[src/rtl/sudoku_job_scheduler.sv]
// Round-robin scheduler sharing one sudoku solver among N_REQ requesters.
// Define SUDOKU_WATCHDOG_EN to add the WAIT-phase watchdog with solver reset.
module sudoku_job_scheduler #(
    parameter int N_REQ      = 2,
    parameter int TIMEOUT    = 4096,
    parameter int GAP_CYCLES = 2
) (
    input  logic               clk,
    input  logic               rst_n,
    input  logic [N_REQ-1:0]   req,
    output logic [N_REQ-1:0]   grant,
    input  logic [N_REQ-1:0]   src_valid,
    input  logic [4*N_REQ-1:0] src_data,
    output logic               slv_in_valid,
    output logic [3:0]         slv_in,
    input  logic               slv_out_valid,
    input  logic [3:0]         slv_out,
    output logic               slv_rst_n,
    output logic [N_REQ-1:0]   dst_valid,
    output logic [3:0]         dst_data,
    output logic [N_REQ-1:0]   job_done,
    output logic [N_REQ-1:0]   job_err,
    output logic               busy
);
    localparam int          IW        = (N_REQ > 1) ? $clog2(N_REQ) : 1;
    localparam int          GW        = $clog2(GAP_CYCLES + 1);
    localparam int unsigned NR        = N_REQ;
    localparam logic [6:0]  LAST_CELL = 7'd80;

    if (N_REQ < 2 || N_REQ > 8 || GAP_CYCLES < 2 || TIMEOUT < 2 || TIMEOUT > 8192) begin : g_bad_params
        $error("sudoku_job_scheduler: parameter out of range");
    end

    typedef enum logic [2:0] {S_IDLE, S_LOAD, S_WAIT, S_RETURN, S_GAP} state_t;

    state_t           state_q, state_d;
    logic [IW-1:0]    ptr_q, ptr_d, g_q, g_d, g_next, arb_idx;
    logic             arb_hit;
    int unsigned      idx;
    logic [N_REQ-1:0] grant_q, grant_d;
    logic [6:0]       cnt_q, cnt_d;
    logic             started_q, started_d, gap_seen_q, gap_seen_d;
    logic [GW-1:0]    gcnt_q, gcnt_d;
    logic             in_valid_q, in_valid_d;
    logic [3:0]       in_q, in_d, dst_q, dst_d;
    logic [N_REQ-1:0] dst_valid_q, dst_valid_d, done_q, done_d, err_q, err_d;
`ifdef SUDOKU_WATCHDOG_EN
    logic [12:0]      wcnt_q, wcnt_d;
    logic             srst_q, srst_d, hold_q, hold_d;
`endif

    // First requesting index at or after the pointer, wrapping.
    always_comb begin
        arb_hit = 1'b0;
        arb_idx = '0;
        idx     = 0;
        for (int unsigned k = 0; k < NR; k++) begin
            idx = (32'(ptr_q) + k) % NR;
            if (!arb_hit && req[IW'(idx)]) begin
                arb_hit = 1'b1;
                arb_idx = IW'(idx);
            end
        end
    end

    assign g_next = (g_q == IW'(N_REQ - 1)) ? '0 : g_q + 1'b1;

    always_comb begin
        state_d     = state_q;
        ptr_d       = ptr_q;
        g_d         = g_q;
        grant_d     = grant_q;
        cnt_d       = cnt_q;
        started_d   = started_q;
        gap_seen_d  = gap_seen_q;
        gcnt_d      = gcnt_q;
        in_valid_d  = 1'b0;
        in_d        = '0;
        dst_valid_d = '0;
        dst_d       = '0;
        done_d      = '0;
        err_d       = '0;
`ifdef SUDOKU_WATCHDOG_EN
        wcnt_d      = wcnt_q;
        hold_d      = 1'b0;
        srst_d      = !hold_q;
`endif
        case (state_q)
            S_IDLE: begin
                if (arb_hit) begin
                    g_d              = arb_idx;
                    grant_d          = '0;
                    grant_d[arb_idx] = 1'b1;
                    cnt_d            = '0;
                    started_d        = 1'b0;
                    gap_seen_d       = 1'b0;
                    state_d          = S_LOAD;
                end
            end
            S_LOAD: begin
                // Once the first cell arrives the stream never stalls; holes become empty cells.
                if (started_q || src_valid[g_q]) begin
                    in_valid_d = 1'b1;
                    started_d  = 1'b1;
                    cnt_d      = cnt_q + 1'b1;
                    if (src_valid[g_q]) begin
                        in_d = src_data[{g_q, 2'b00} +: 4];
                    end else if (!gap_seen_q) begin
                        err_d      = grant_q;
                        gap_seen_d = 1'b1;
                    end
                    if (cnt_q == LAST_CELL) begin
                        cnt_d   = '0;
                        state_d = S_WAIT;
`ifdef SUDOKU_WATCHDOG_EN
                        wcnt_d  = '0;
`endif
                    end
                end else if (!req[g_q]) begin
                    grant_d = '0;
                    ptr_d   = g_next;
                    gcnt_d  = '0;
                    state_d = S_GAP;
                end
            end
            S_WAIT: begin
                if (slv_out_valid) begin
                    dst_valid_d = grant_q;
                    dst_d       = slv_out;
                    cnt_d       = 7'd1;
                    state_d     = S_RETURN;
                end
`ifdef SUDOKU_WATCHDOG_EN
                else if (wcnt_q == 13'(TIMEOUT - 1)) begin
                    srst_d  = 1'b0;
                    hold_d  = 1'b1;
                    err_d   = grant_q;
                    grant_d = '0;
                    ptr_d   = g_next;
                    gcnt_d  = '0;
                    state_d = S_GAP;
                end else begin
                    wcnt_d = wcnt_q + 1'b1;
                end
`endif
            end
            S_RETURN: begin
                if (slv_out_valid) begin
                    dst_valid_d = grant_q;
                    dst_d       = slv_out;
                    cnt_d       = cnt_q + 1'b1;
                    if (cnt_q == LAST_CELL) begin
                        done_d  = grant_q;
                        grant_d = '0;
                        ptr_d   = g_next;
                        gcnt_d  = '0;
                        cnt_d   = '0;
                        state_d = S_GAP;
                    end
                end
            end
            S_GAP: begin
                if (gcnt_q == GW'(GAP_CYCLES - 1)) begin
                    state_d = S_IDLE;
                end else begin
                    gcnt_d = gcnt_q + 1'b1;
                end
            end
            default: state_d = S_IDLE;
        endcase
    end

    always_ff @(posedge clk or negedge rst_n) begin
        if (!rst_n) begin
            state_q     <= S_IDLE;
            ptr_q       <= '0;
            g_q         <= '0;
            grant_q     <= '0;
            cnt_q       <= '0;
            started_q   <= 1'b0;
            gap_seen_q  <= 1'b0;
            gcnt_q      <= '0;
            in_valid_q  <= 1'b0;
            in_q        <= '0;
            dst_valid_q <= '0;
            dst_q       <= '0;
            done_q      <= '0;
            err_q       <= '0;
        end else begin
            state_q     <= state_d;
            ptr_q       <= ptr_d;
            g_q         <= g_d;
            grant_q     <= grant_d;
            cnt_q       <= cnt_d;
            started_q   <= started_d;
            gap_seen_q  <= gap_seen_d;
            gcnt_q      <= gcnt_d;
            in_valid_q  <= in_valid_d;
            in_q        <= in_d;
            dst_valid_q <= dst_valid_d;
            dst_q       <= dst_d;
            done_q      <= done_d;
            err_q       <= err_d;
        end
    end

`ifdef SUDOKU_WATCHDOG_EN
    always_ff @(posedge clk or negedge rst_n) begin
        if (!rst_n) begin
            wcnt_q <= '0;
            srst_q <= 1'b1;
            hold_q <= 1'b0;
        end else begin
            wcnt_q <= wcnt_d;
            srst_q <= srst_d;
            hold_q <= hold_d;
        end
    end
    assign slv_rst_n = srst_q;
`else
    assign slv_rst_n = 1'b1;
`endif

    assign grant        = grant_q;
    assign slv_in_valid = in_valid_q;
    assign slv_in       = in_q;
    assign dst_valid    = dst_valid_q;
    assign dst_data     = dst_q;
    assign job_done     = done_q;
    assign job_err      = err_q;
    assign busy         = (state_q != S_IDLE);

endmodule

[config.mk]
export PLATFORM = asap7
export DESIGN_NAME = sudoku_job_scheduler
export DESIGN_NICKNAME = d
export VERILOG_FILES = /design/src/rtl/sudoku_job_scheduler.sv
export SDC_FILE = /design/constraint.sdc
export NUM_CORES = 1
export LEC_CHECK = 0
export ABC_AREA = 1
export BUFFER_PORTS_ARGS = -buffer_cell BUFx3_ASAP7_75t_R
export CORE_AREA = 1 1 12.2 9.1
export CORNER = BC
export DETAILED_ROUTE_END_ITERATION = 8
export DIE_AREA = 0 0 13.2 10.1
export GPL_TIMING_DRIVEN = 0
export PLACE_DENSITY = 0.54
export SLEW_MARGIN = 40
export SYNTH_ARGS = -nofsm -noshare
export SYNTH_HDL_FRONTEND = slang
export SYNTH_SLANG_ARGS = --single-unit
export TNS_END_PERCENT = 30
[constraint.sdc]
# times in ps, capacitances in fF
create_clock -name clk -period 488 [get_ports clk]
set_clock_uncertainty 15 [all_clocks]
set_input_delay 48.8 -clock clk [delete_from_list [all_inputs] [get_ports clk]]
set_output_delay 48.8 -clock clk [all_outputs]
set_load 2 [all_outputs]
==> results of run 1 <==
how the worst max path moves through the flow:
stage                to       start  slack [ps]
6_report           busy  state_q[1]         275
5_1_grt        cnt_q[6]  state_q[2]         266
3_5_place_dp   cnt_q[6]  state_q[2]         279
4_1_cts            busy  state_q[1]         274
2_1_floorplan  cnt_q[6]  state_q[2]         294
3_3_place_gp   cnt_q[6]  state_q[2]         280
final cells by class:
cell class	instances	area [um2]
buffer	6	0.802
clock inverter	1	0.0729
tap	58	1.69
clock buffer	7	0.758
multi-input combinational	136	14.3
sequential	33	12.5
fill	452	49.9
inverter	43	2.04
tie	34	1.49
timing repair buffer	41	3.51
cells by family after synthesis:
logic type | after synthesis | synth area share
compound gates | 41 | 0.155
buf+inv | 49 | 0.0957
flops | 33 | 0.421
other cells | 1 | 0.00147
simple gates | 95 | 0.327
sequential cells by signal, summed over array words and instances, names as in the netlist, 3 cells and up:
register / count
cnt_q: 7
dst_data: 4
slv_in: 4
state_q: 3
report_power, final:
| part | switching, mW | internal (mW) |
|---|---|---|
| combinational | 0.201 | 0.122 |
| sequential | 0.0136 | 0.107 |
| clock | 0.0363 | 0.0374 |
| total | 0.251 | 0.267 |
repair_timing:
item / CTS / global route
hold endpoints to repair: 1 / 5
setup buffers: 0 / 0
hold buffers: 1 / 4
worst max-delay path: cells and delay by family, from the launching register on:
| kind | cells | cell delay, ps |
|---|---|---|
| buffers and inverters | 2 | 40 |
| DFF | 1 | 43 |
| and+or+nand+nor | 1 | 23 |
routing by layer:
metal / up-vias / GRT usage / part of all wire
M6: 0 / 0 / 0
M7: - / 0 / 0
M4: 25 / 0.0171 / 0.067
M1: 808 / - / -
M5: 0 / 0.0161 / 0.036
M3: 75 / 0.0866 / 0.39
M2: 1057 / 0.148 / 0.50
through the flow:
step                power, mW  std cells  setup WS [ps]
finish                  0.517        359            275
global route            0.539        359            266
CTS                     0.520        355            274
detailed placement      0.447        346            279
global placement        0.446        346            280
floorplan               0.396        252            294
placed cells by master, fill, tap and decap left out, types with 2 or more instances in the layout:
cell         count
NAND3x1          7
DFFASRHQNx1     33
OAI21x1         15
AND3x1          14
NOR2x1          15
INVx3            2
TIEHIx1         34
AO21x1          10
AOI22x1          4
OR2x2            2
NAND2x2          3
INVx1           40
BUFx4            5
NOR2x2           8
NAND2x1         28
NOR3x1           3
BUFx2            7
BUFx4f           2
OA21x2           5
AND2x2          13
BUFx3           36
AOI21x1          6
BUFx6f           2
==> results.toml, run 1 <==
[status]
run_status = "finished, final reports clean"

[min_path]
hold_class = "primary input to flip-flop"
hold_end = "dst_data[3]"
whs_path_depth = 2
min-delay-start = "slv_out_valid"

[critical_path]
arrival_ps = 149
critical_path_class = "flip-flop to output port"
r2r_start = "state_q[2]"
r2r-end = "cnt_q[6]"
endpoint_kind = "output port"
reg2reg_slack_ps = 277
cp.required_ps = 424
cpPeakStageDelay_ps = 43
worstPathMaxFanout = 6
slowest_stage = "DFFASRHQNx1"
startpoint_type = "flip-flop"
r2r_cells = 9
path_cells = "BUFx4f > NAND3x1 > BUFx3"

[cts]
clkLatencyLatePin_ps = 41
clkTransAtPathRegs_ps = 16
clock_path_buffers = 2
cts_tree = "built"
htree_levels = 2
cts_buffers = 5
cts_resized = 0
root_buffer = "BUFx4"
numClockSinks = 33

[final_layout]
design_area_um2 = 37.2
final_nets = 319
drive_gt1_frac = 0.296
n_antenna_cell = 0
area_growth_pct = 25.2
postLayoutCoreUtil = 0.427

[yosys]
synth-seq-cells = 33
synthCells = 219
yosysMostFrequentCell = "INVx1"
yosysWarnings = 1
synth_top_cells_by_count = "INVx1, DFFASRHQNx1, NAND2x1"
synthFlopType = "DFFASRHQNx1"
synthTopCellsByArea = "DFFASRHQNx1, NAND2x1, INVx1"
synth_cell_types = 27
synth_top_area_cell = "DFFASRHQNx1"
netlist.area_leader.share = 0.421
syn_area_um2 = 29.7
seq_area_frac_synth = 0.421
synth-async-reset-ratio = 1.00
syn-mean-instance-area_um2 = 0.136

[floorplanning]
coreArea_um2 = 87.1
die_area_um2 = 133
die_height_um = 10.1
ios = 38
fp.dieW_um = 13.2
start_util = 0.341
num_rows = 29

[run]
cap_violations = 0

[grt]
grt_usage = 0.0543
globalRouteOverflowTotal = 0
grt_pass1_vias = 1840
grt_pass1_wl_um = 911
grt_max_degree = 34

[sta]
clock.fmax_ghz = 4.69
hold_viol_final = 0
fin_tns_setup_ps = 0
layout_min_cycle_time_ps = 213
tightest_slew_ps = 78.8
setup_viol = 0
fin_crit_sh = 0.437
hold_slack_ps = 5.88
slew_headroom = 0.754
report.final.slew_viol_count = 0
rsz0062_at_grt = "no"

[route]
vias = 1965
wl_um = 554
dr_wl_m4_um = 37
drtAntennaViolNets = 0
drt-initial-drc-count = 46
route.m3.wl_um = 217
dr.pass1.iters = 2
wire_per_inst_um = 1.54
drc = 0
wirelength_m2_um = 279
vias_per_cell = 5.47

[power]
powerDensity_nw_per_um2 = 13900
p_leak_nw = 18.8
irDropWorstVdd_v = 0.00403

[place]
place_hpwl_um = 441
post_dp_cell_area_um2 = 36.0
gp_congestion = 0.548
io_buffers = 36
(Power assumes the default switching activity.)
==> run 2: changes to the inputs <==
==> constraint.sdc (replaced) <==
# times in ps, capacitances in fF
create_clock -name clk -period 210 [get_ports clk]
set_clock_uncertainty 15 [all_clocks]
set_input_delay 21 -clock clk [delete_from_list [all_inputs] [get_ports clk]]
set_output_delay 21 -clock clk [all_outputs]
set_load 2 [all_outputs]
==> results.toml, run 2 (synthesis results as in run 1) <==
[critical_path]
cpLargestDelayFamily = "buffers and inverters"
path_cells = "BUFx6f > INVx6 > NOR2x1 > OAI21x1 > OAI21x1 > NOR2x2 > BUFx6f > AOI21x1 > AOI21x1"
slowest_stage = "DFFASRHQNx1"
endpoint_kind = "flip-flop"
r2r_start = "g_q"
worstPathMaxFanout = 10
critical_path_class = "flip-flop to flip-flop"
startpoint_type = "flip-flop"
cpPeakStageDelay_ps = 43
arrival_ps = 215
crit_buf_inv = 3
cp.required_ps = 223
startpoint = "g_q"

[power]
powerDensity_nw_per_um2 = 32100
power_mw = 1.28
p_leak_nw = 21.0
irDropWorstVdd_v = 0.0101

[floorplanning]
start_util = 0.341
fp.dieW_um = 13.2
ios = 38
die_area_um2 = 133
die_height_um = 10.1
coreArea_um2 = 87.1
num_rows = 29

[place]
io_buffers = 36
dp_cells = 346
place_ws_ps = 1.30
post_dp_cell_area_um2 = 36.0
gp_congestion = 0.548
place_hpwl_um = 441

[route]
wl_um = 594
route.m3.wl_um = 248
wire_per_inst_um = 1.50
drtAntennaViolNets = 0
drt-initial-drc-count = 39
vias_per_cell = 5.42
vias = 2148
wirelength_m2_um = 292
dr.pass1.iters = 2
dr_wl_m4_um = 35
drc = 0

[cts]
root_buffer = "BUFx4"
numClockSinks = 33
htree_levels = 2
clkTransAtPathRegs_ps = 17
clkLatencyLatePin_ps = 41
cts_buffers = 5
clock_path_buffers = 2
cts_tree = "built"

[grt]
grt_pass1_vias = 2047
grt_pass1_wl_um = 970
globalRouteOverflowTotal = 0
grt_max_degree = 34
grt_usage = 0.0573

[sta]
slew_headroom = 0.661
hold_slack_ps = 1.68
fin_tns_setup_ps = 0
layout_min_cycle_time_ps = 203
hold_viol_final = 0
fin_ws_ps = 7.20
clock.fmax_ghz = 4.93
report.final.slew_viol_count = 0
setup_viol = 0
fin_crit_sh = 0.966
tightest_slew_ps = 109

[final_layout]
postLayoutCoreUtil = 0.460
drive_gt1_frac = 0.376
n_antenna_cell = 0
stdcell_count = 396
final_nets = 356
layout_commonest_cell = "BUFx3"
largest_reg_flops = 7
area_growth_pct = 34.9
nFillCells = 468
mostFrequentLayoutCells = "BUFx3, INVx1, BUFx2, TIEHIx1, DFFASRHQNx1"
design_area_um2 = 40.1
regMostFlops = "cnt_q"

[min_path]
hold_class = "primary input to flip-flop"
min-delay-start = "slv_out_valid"

[status]
run_status = "finished, final reports clean"

[run]
cap_violations = 0
[run 2: layout make-up]
type | count | area, um2 | area share
Tie cell | 34 | 1.49 | 0.0371
Clock inverter | 1 | 0.0729 | 0.00182
Multi-Input combinational cell | 136 | 14.3 | 0.357
Sequential cell | 33 | 12.5 | 0.312
Tap cell | 58 | 1.69 | 0.0422
Inverter | 43 | 2.06 | 0.0513
Clock buffer | 7 | 0.758 | 0.0189
Timing Repair Buffer | 78 | 6.36 | 0.159
Buffer | 6 | 0.831 | 0.0207
[run 2: worst paths after layout]
kind / end / slack, ps / cells past startpoint
min reg2reg: grant[0] / 24 / 1
max in group asynchronous: slv_in_valid / 153 / 3
max: cnt_q[6] / 7 / 9
max reg2reg: cnt_q[6] / 7 / 9
min in group asynchronous: cnt_q[6] / 4 / 3
min: dst_data[1] / 2 / 4
[run 2: power breakdown]
group | internal [mW] | total, mW | switching, mW
clock | 0.0868 | 0.170 | 0.0835
combinational | 0.348 | 0.834 | 0.485
sequential | 0.249 | 0.281 | 0.0320
[run 2: layer usage]
layer	global-route usage	part of all wire	vias to the layer above
M5	0.0155	0.032	0
M7	0	0	-
M2	0.152	0.49	1158
M4	0.0174	0.059	23
M1	-	-	882
M6	0	0	0
M3	0.0968	0.42	85
[run 2: worst register-to-register path, stage by stage, from the launching register on]
cell	delay, ps
DFFASRHQNx1	43
BUFx6f	20
INVx6	12
NOR2x1	11
OAI21x1	15
OAI21x1	13
NOR2x2	16
BUFx6f	21
AOI21x1	13
AOI21x1	10
[run 2: repair_timing]
item                                    in CTS  in global routing
setup buffers                                1                  9
gates resized for setup                      0                  2
endpoints found under the hold margin       49                  0
endpoints found under the setup margin       3                 10
pin swaps                                    0                  3
hold buffers                                32                  0
==> run 3: changes to the inputs <==
==> constraint.sdc (replaced) <==
# times in ps, capacitances in fF
create_clock -name clk -period 235 [get_ports clk]
set_clock_uncertainty 15 [all_clocks]
set_input_delay 23.5 -clock clk [delete_from_list [all_inputs] [get_ports clk]]
set_output_delay 23.5 -clock clk [all_outputs]
set_load 2 [all_outputs]
==> results.toml, run 3 (synthesis results as in run 1) <==
[cts]
clkTransAtPathRegs_ps = 17
cts_tree = "built"
clock_path_buffers = 2
cts_resized = 0
numClockSinks = 33
root_buffer = "BUFx4"
cts_buffers = 5
post-cts-setup-buffer-count = 0
clkLatencyLatePin_ps = 41
htree_levels = 2

[floorplanning]
fp.dieW_um = 13.2
coreArea_um2 = 87.1
num_rows = 29
ios = 38
start_util = 0.341
die_height_um = 10.1
die_area_um2 = 133

[final_layout]
n_antenna_cell = 0
seqCellArea_um2 = 12.5
largest_reg_flops = 7
postLayoutCoreUtil = 0.443
multi_input_area_um2 = 14.3
area_growth_pct = 29.8
nFillCells = 462
layout_commonest_cell = "INVx1"
drive_gt1_frac = 0.338
mostFrequentLayoutCells = "INVx1, BUFx3, TIEHIx1, DFFASRHQNx1, NAND2x1"
regMostFlops = "cnt_q"
final_nets = 338

[min_path]
hold_class = "primary input to flip-flop"
hold_end = "slv_in[2]"
whs_path_depth = 4
min-delay-start = "src_data[6]"

[critical_path]
slowest_stage = "DFFASRHQNx1"
arrival_ps = 225
cpPeakStageDelay_ps = 43
cp.required_ps = 248
worstPathMaxFanout = 10
r2r_start = "state_q[2]"
startpoint = "state_q[2]"
r2r-end = "cnt_q[6]"
endpoint_kind = "flip-flop"
critical_path_class = "flip-flop to flip-flop"
r2r_cells = 9
reg2reg_slack_ps = 23
startpoint_type = "flip-flop"
path_cells = "BUFx6f > INVx5 > NOR2x2 > NAND2x1 > OAI21x1 > NOR2x2 > BUFx6f > AOI21x1 > AOI21x1"

[place]
gp_congestion = 0.548
io_buffers = 36
place_hpwl_um = 441

[sta]
rsz0062_at_grt = "no"
report.final.slew_viol_count = 0
slew_headroom = 0.651
fin_tns_setup_ps = 0
hold_viol_final = 0
fin_crit_sh = 0.903
clock.fmax_ghz = 4.71
layout_min_cycle_time_ps = 212
tightest_slew_ps = 112
setup_viol = 0

[power]
p_int_mw = 0.565
switching_power_mw = 0.524
seq_power_share = 0.230
switching_share = 0.481
p_clk_frac = 0.140
combPwrFrac = 0.630
irDropWorstVdd_v = 0.00895
p_leak_nw = 19.7
powerDensity_nw_per_um2 = 28300

[grt]
m4_usage = 0.0174
use_m2 = 0.152
grt_usage = 0.0564
busiest_layer = "M2"
globalRouteOverflowTotal = 0
grt_pass1_vias = 1981
grt_max_degree = 34
use_m3 = 0.0925
grt_pass1_wl_um = 952

[route]
wl_um = 577
drt-initial-drc-count = 42
dr.pass1.iters = 2
drtAntennaViolNets = 0
wire_per_inst_um = 1.53
vias_per_cell = 5.44
drc = 0
vias = 2057

[run]
cap_violations = 0

[status]
run_status = "finished, final reports clean"
-- run 3: cell types whose count changed in the layout (fill, tap and decap cells not counted), sizes merged --
| cell | previous run | this run |
|---|---|---|
| BUF | 91 | 73 |
-- run 3: per-stage QoR --
stage	area, um2	hold slack, ps	setup slack, ps	instances	power [mW]
final	38.6	1.39	22.7	378	1.09
after global routing	38.6	0.503	13.2	378	1.14
after CTS	38.6	0.0665	23.2	378	1.10
after detailed placement	36.0	19.2	26.3	346	0.927
after global placement	36.0	19.2	26.9	346	0.926
after floorplan	31.1	-8.40	40.9	252	0.822
-- run 3: power groups by stage --
stage	combinational, mW	sequential [mW]	clock [mW]
floorplan	0.570	0.252	0
global placement	0.671	0.255	0
detailed placement	0.673	0.255	0
CTS	0.690	0.251	0.156
global route	0.721	0.253	0.161
finish	0.686	0.251	0.153
-- run 3: timing repair --
action / 4_1_cts / 5_1_grt
setup endpoints to repair: 0 / 0
hold endpoints to repair: 47 / 0
hold buffers: 24 / 0
-- run 3: how the worst max path moves through the flow --
stage | endpoint | cells after the start
final | cnt_q[6] | 9
after global routing | cnt_q[6] | 9
after global placement | cnt_q[6] | 9
after detailed placement | cnt_q[6] | 9
after CTS | cnt_q[6] | 9
after floorplan | cnt_q[6] | 9
-- run 3: layer usage --
metal	wire, um	part of all wire
M4	35	0.061
M3	229	0.40
M2	290	0.50
M6	0	0
M5	21	0.036
M7	0	0
-- run 3: area by class of cell --
cell class,instances,area share
multi-input cells,136,0.371
clock buffers,7,0.0197
tie cells,34,0.0386
well taps,58,0.0439
flip-flops and latches,33,0.324
plain buffers,6,0.0208
inverters,43,0.0529
repair buffers,60,0.127
clock inverters,1,0.00189
-- run 3: worst max-delay path, delay by kind of cell, from the launching register on --
family / cells / cell delay, ps
flops: 1 / 43
simple gates: 3 / 48
compound gates: 3 / 39
buf+inv: 3 / 47
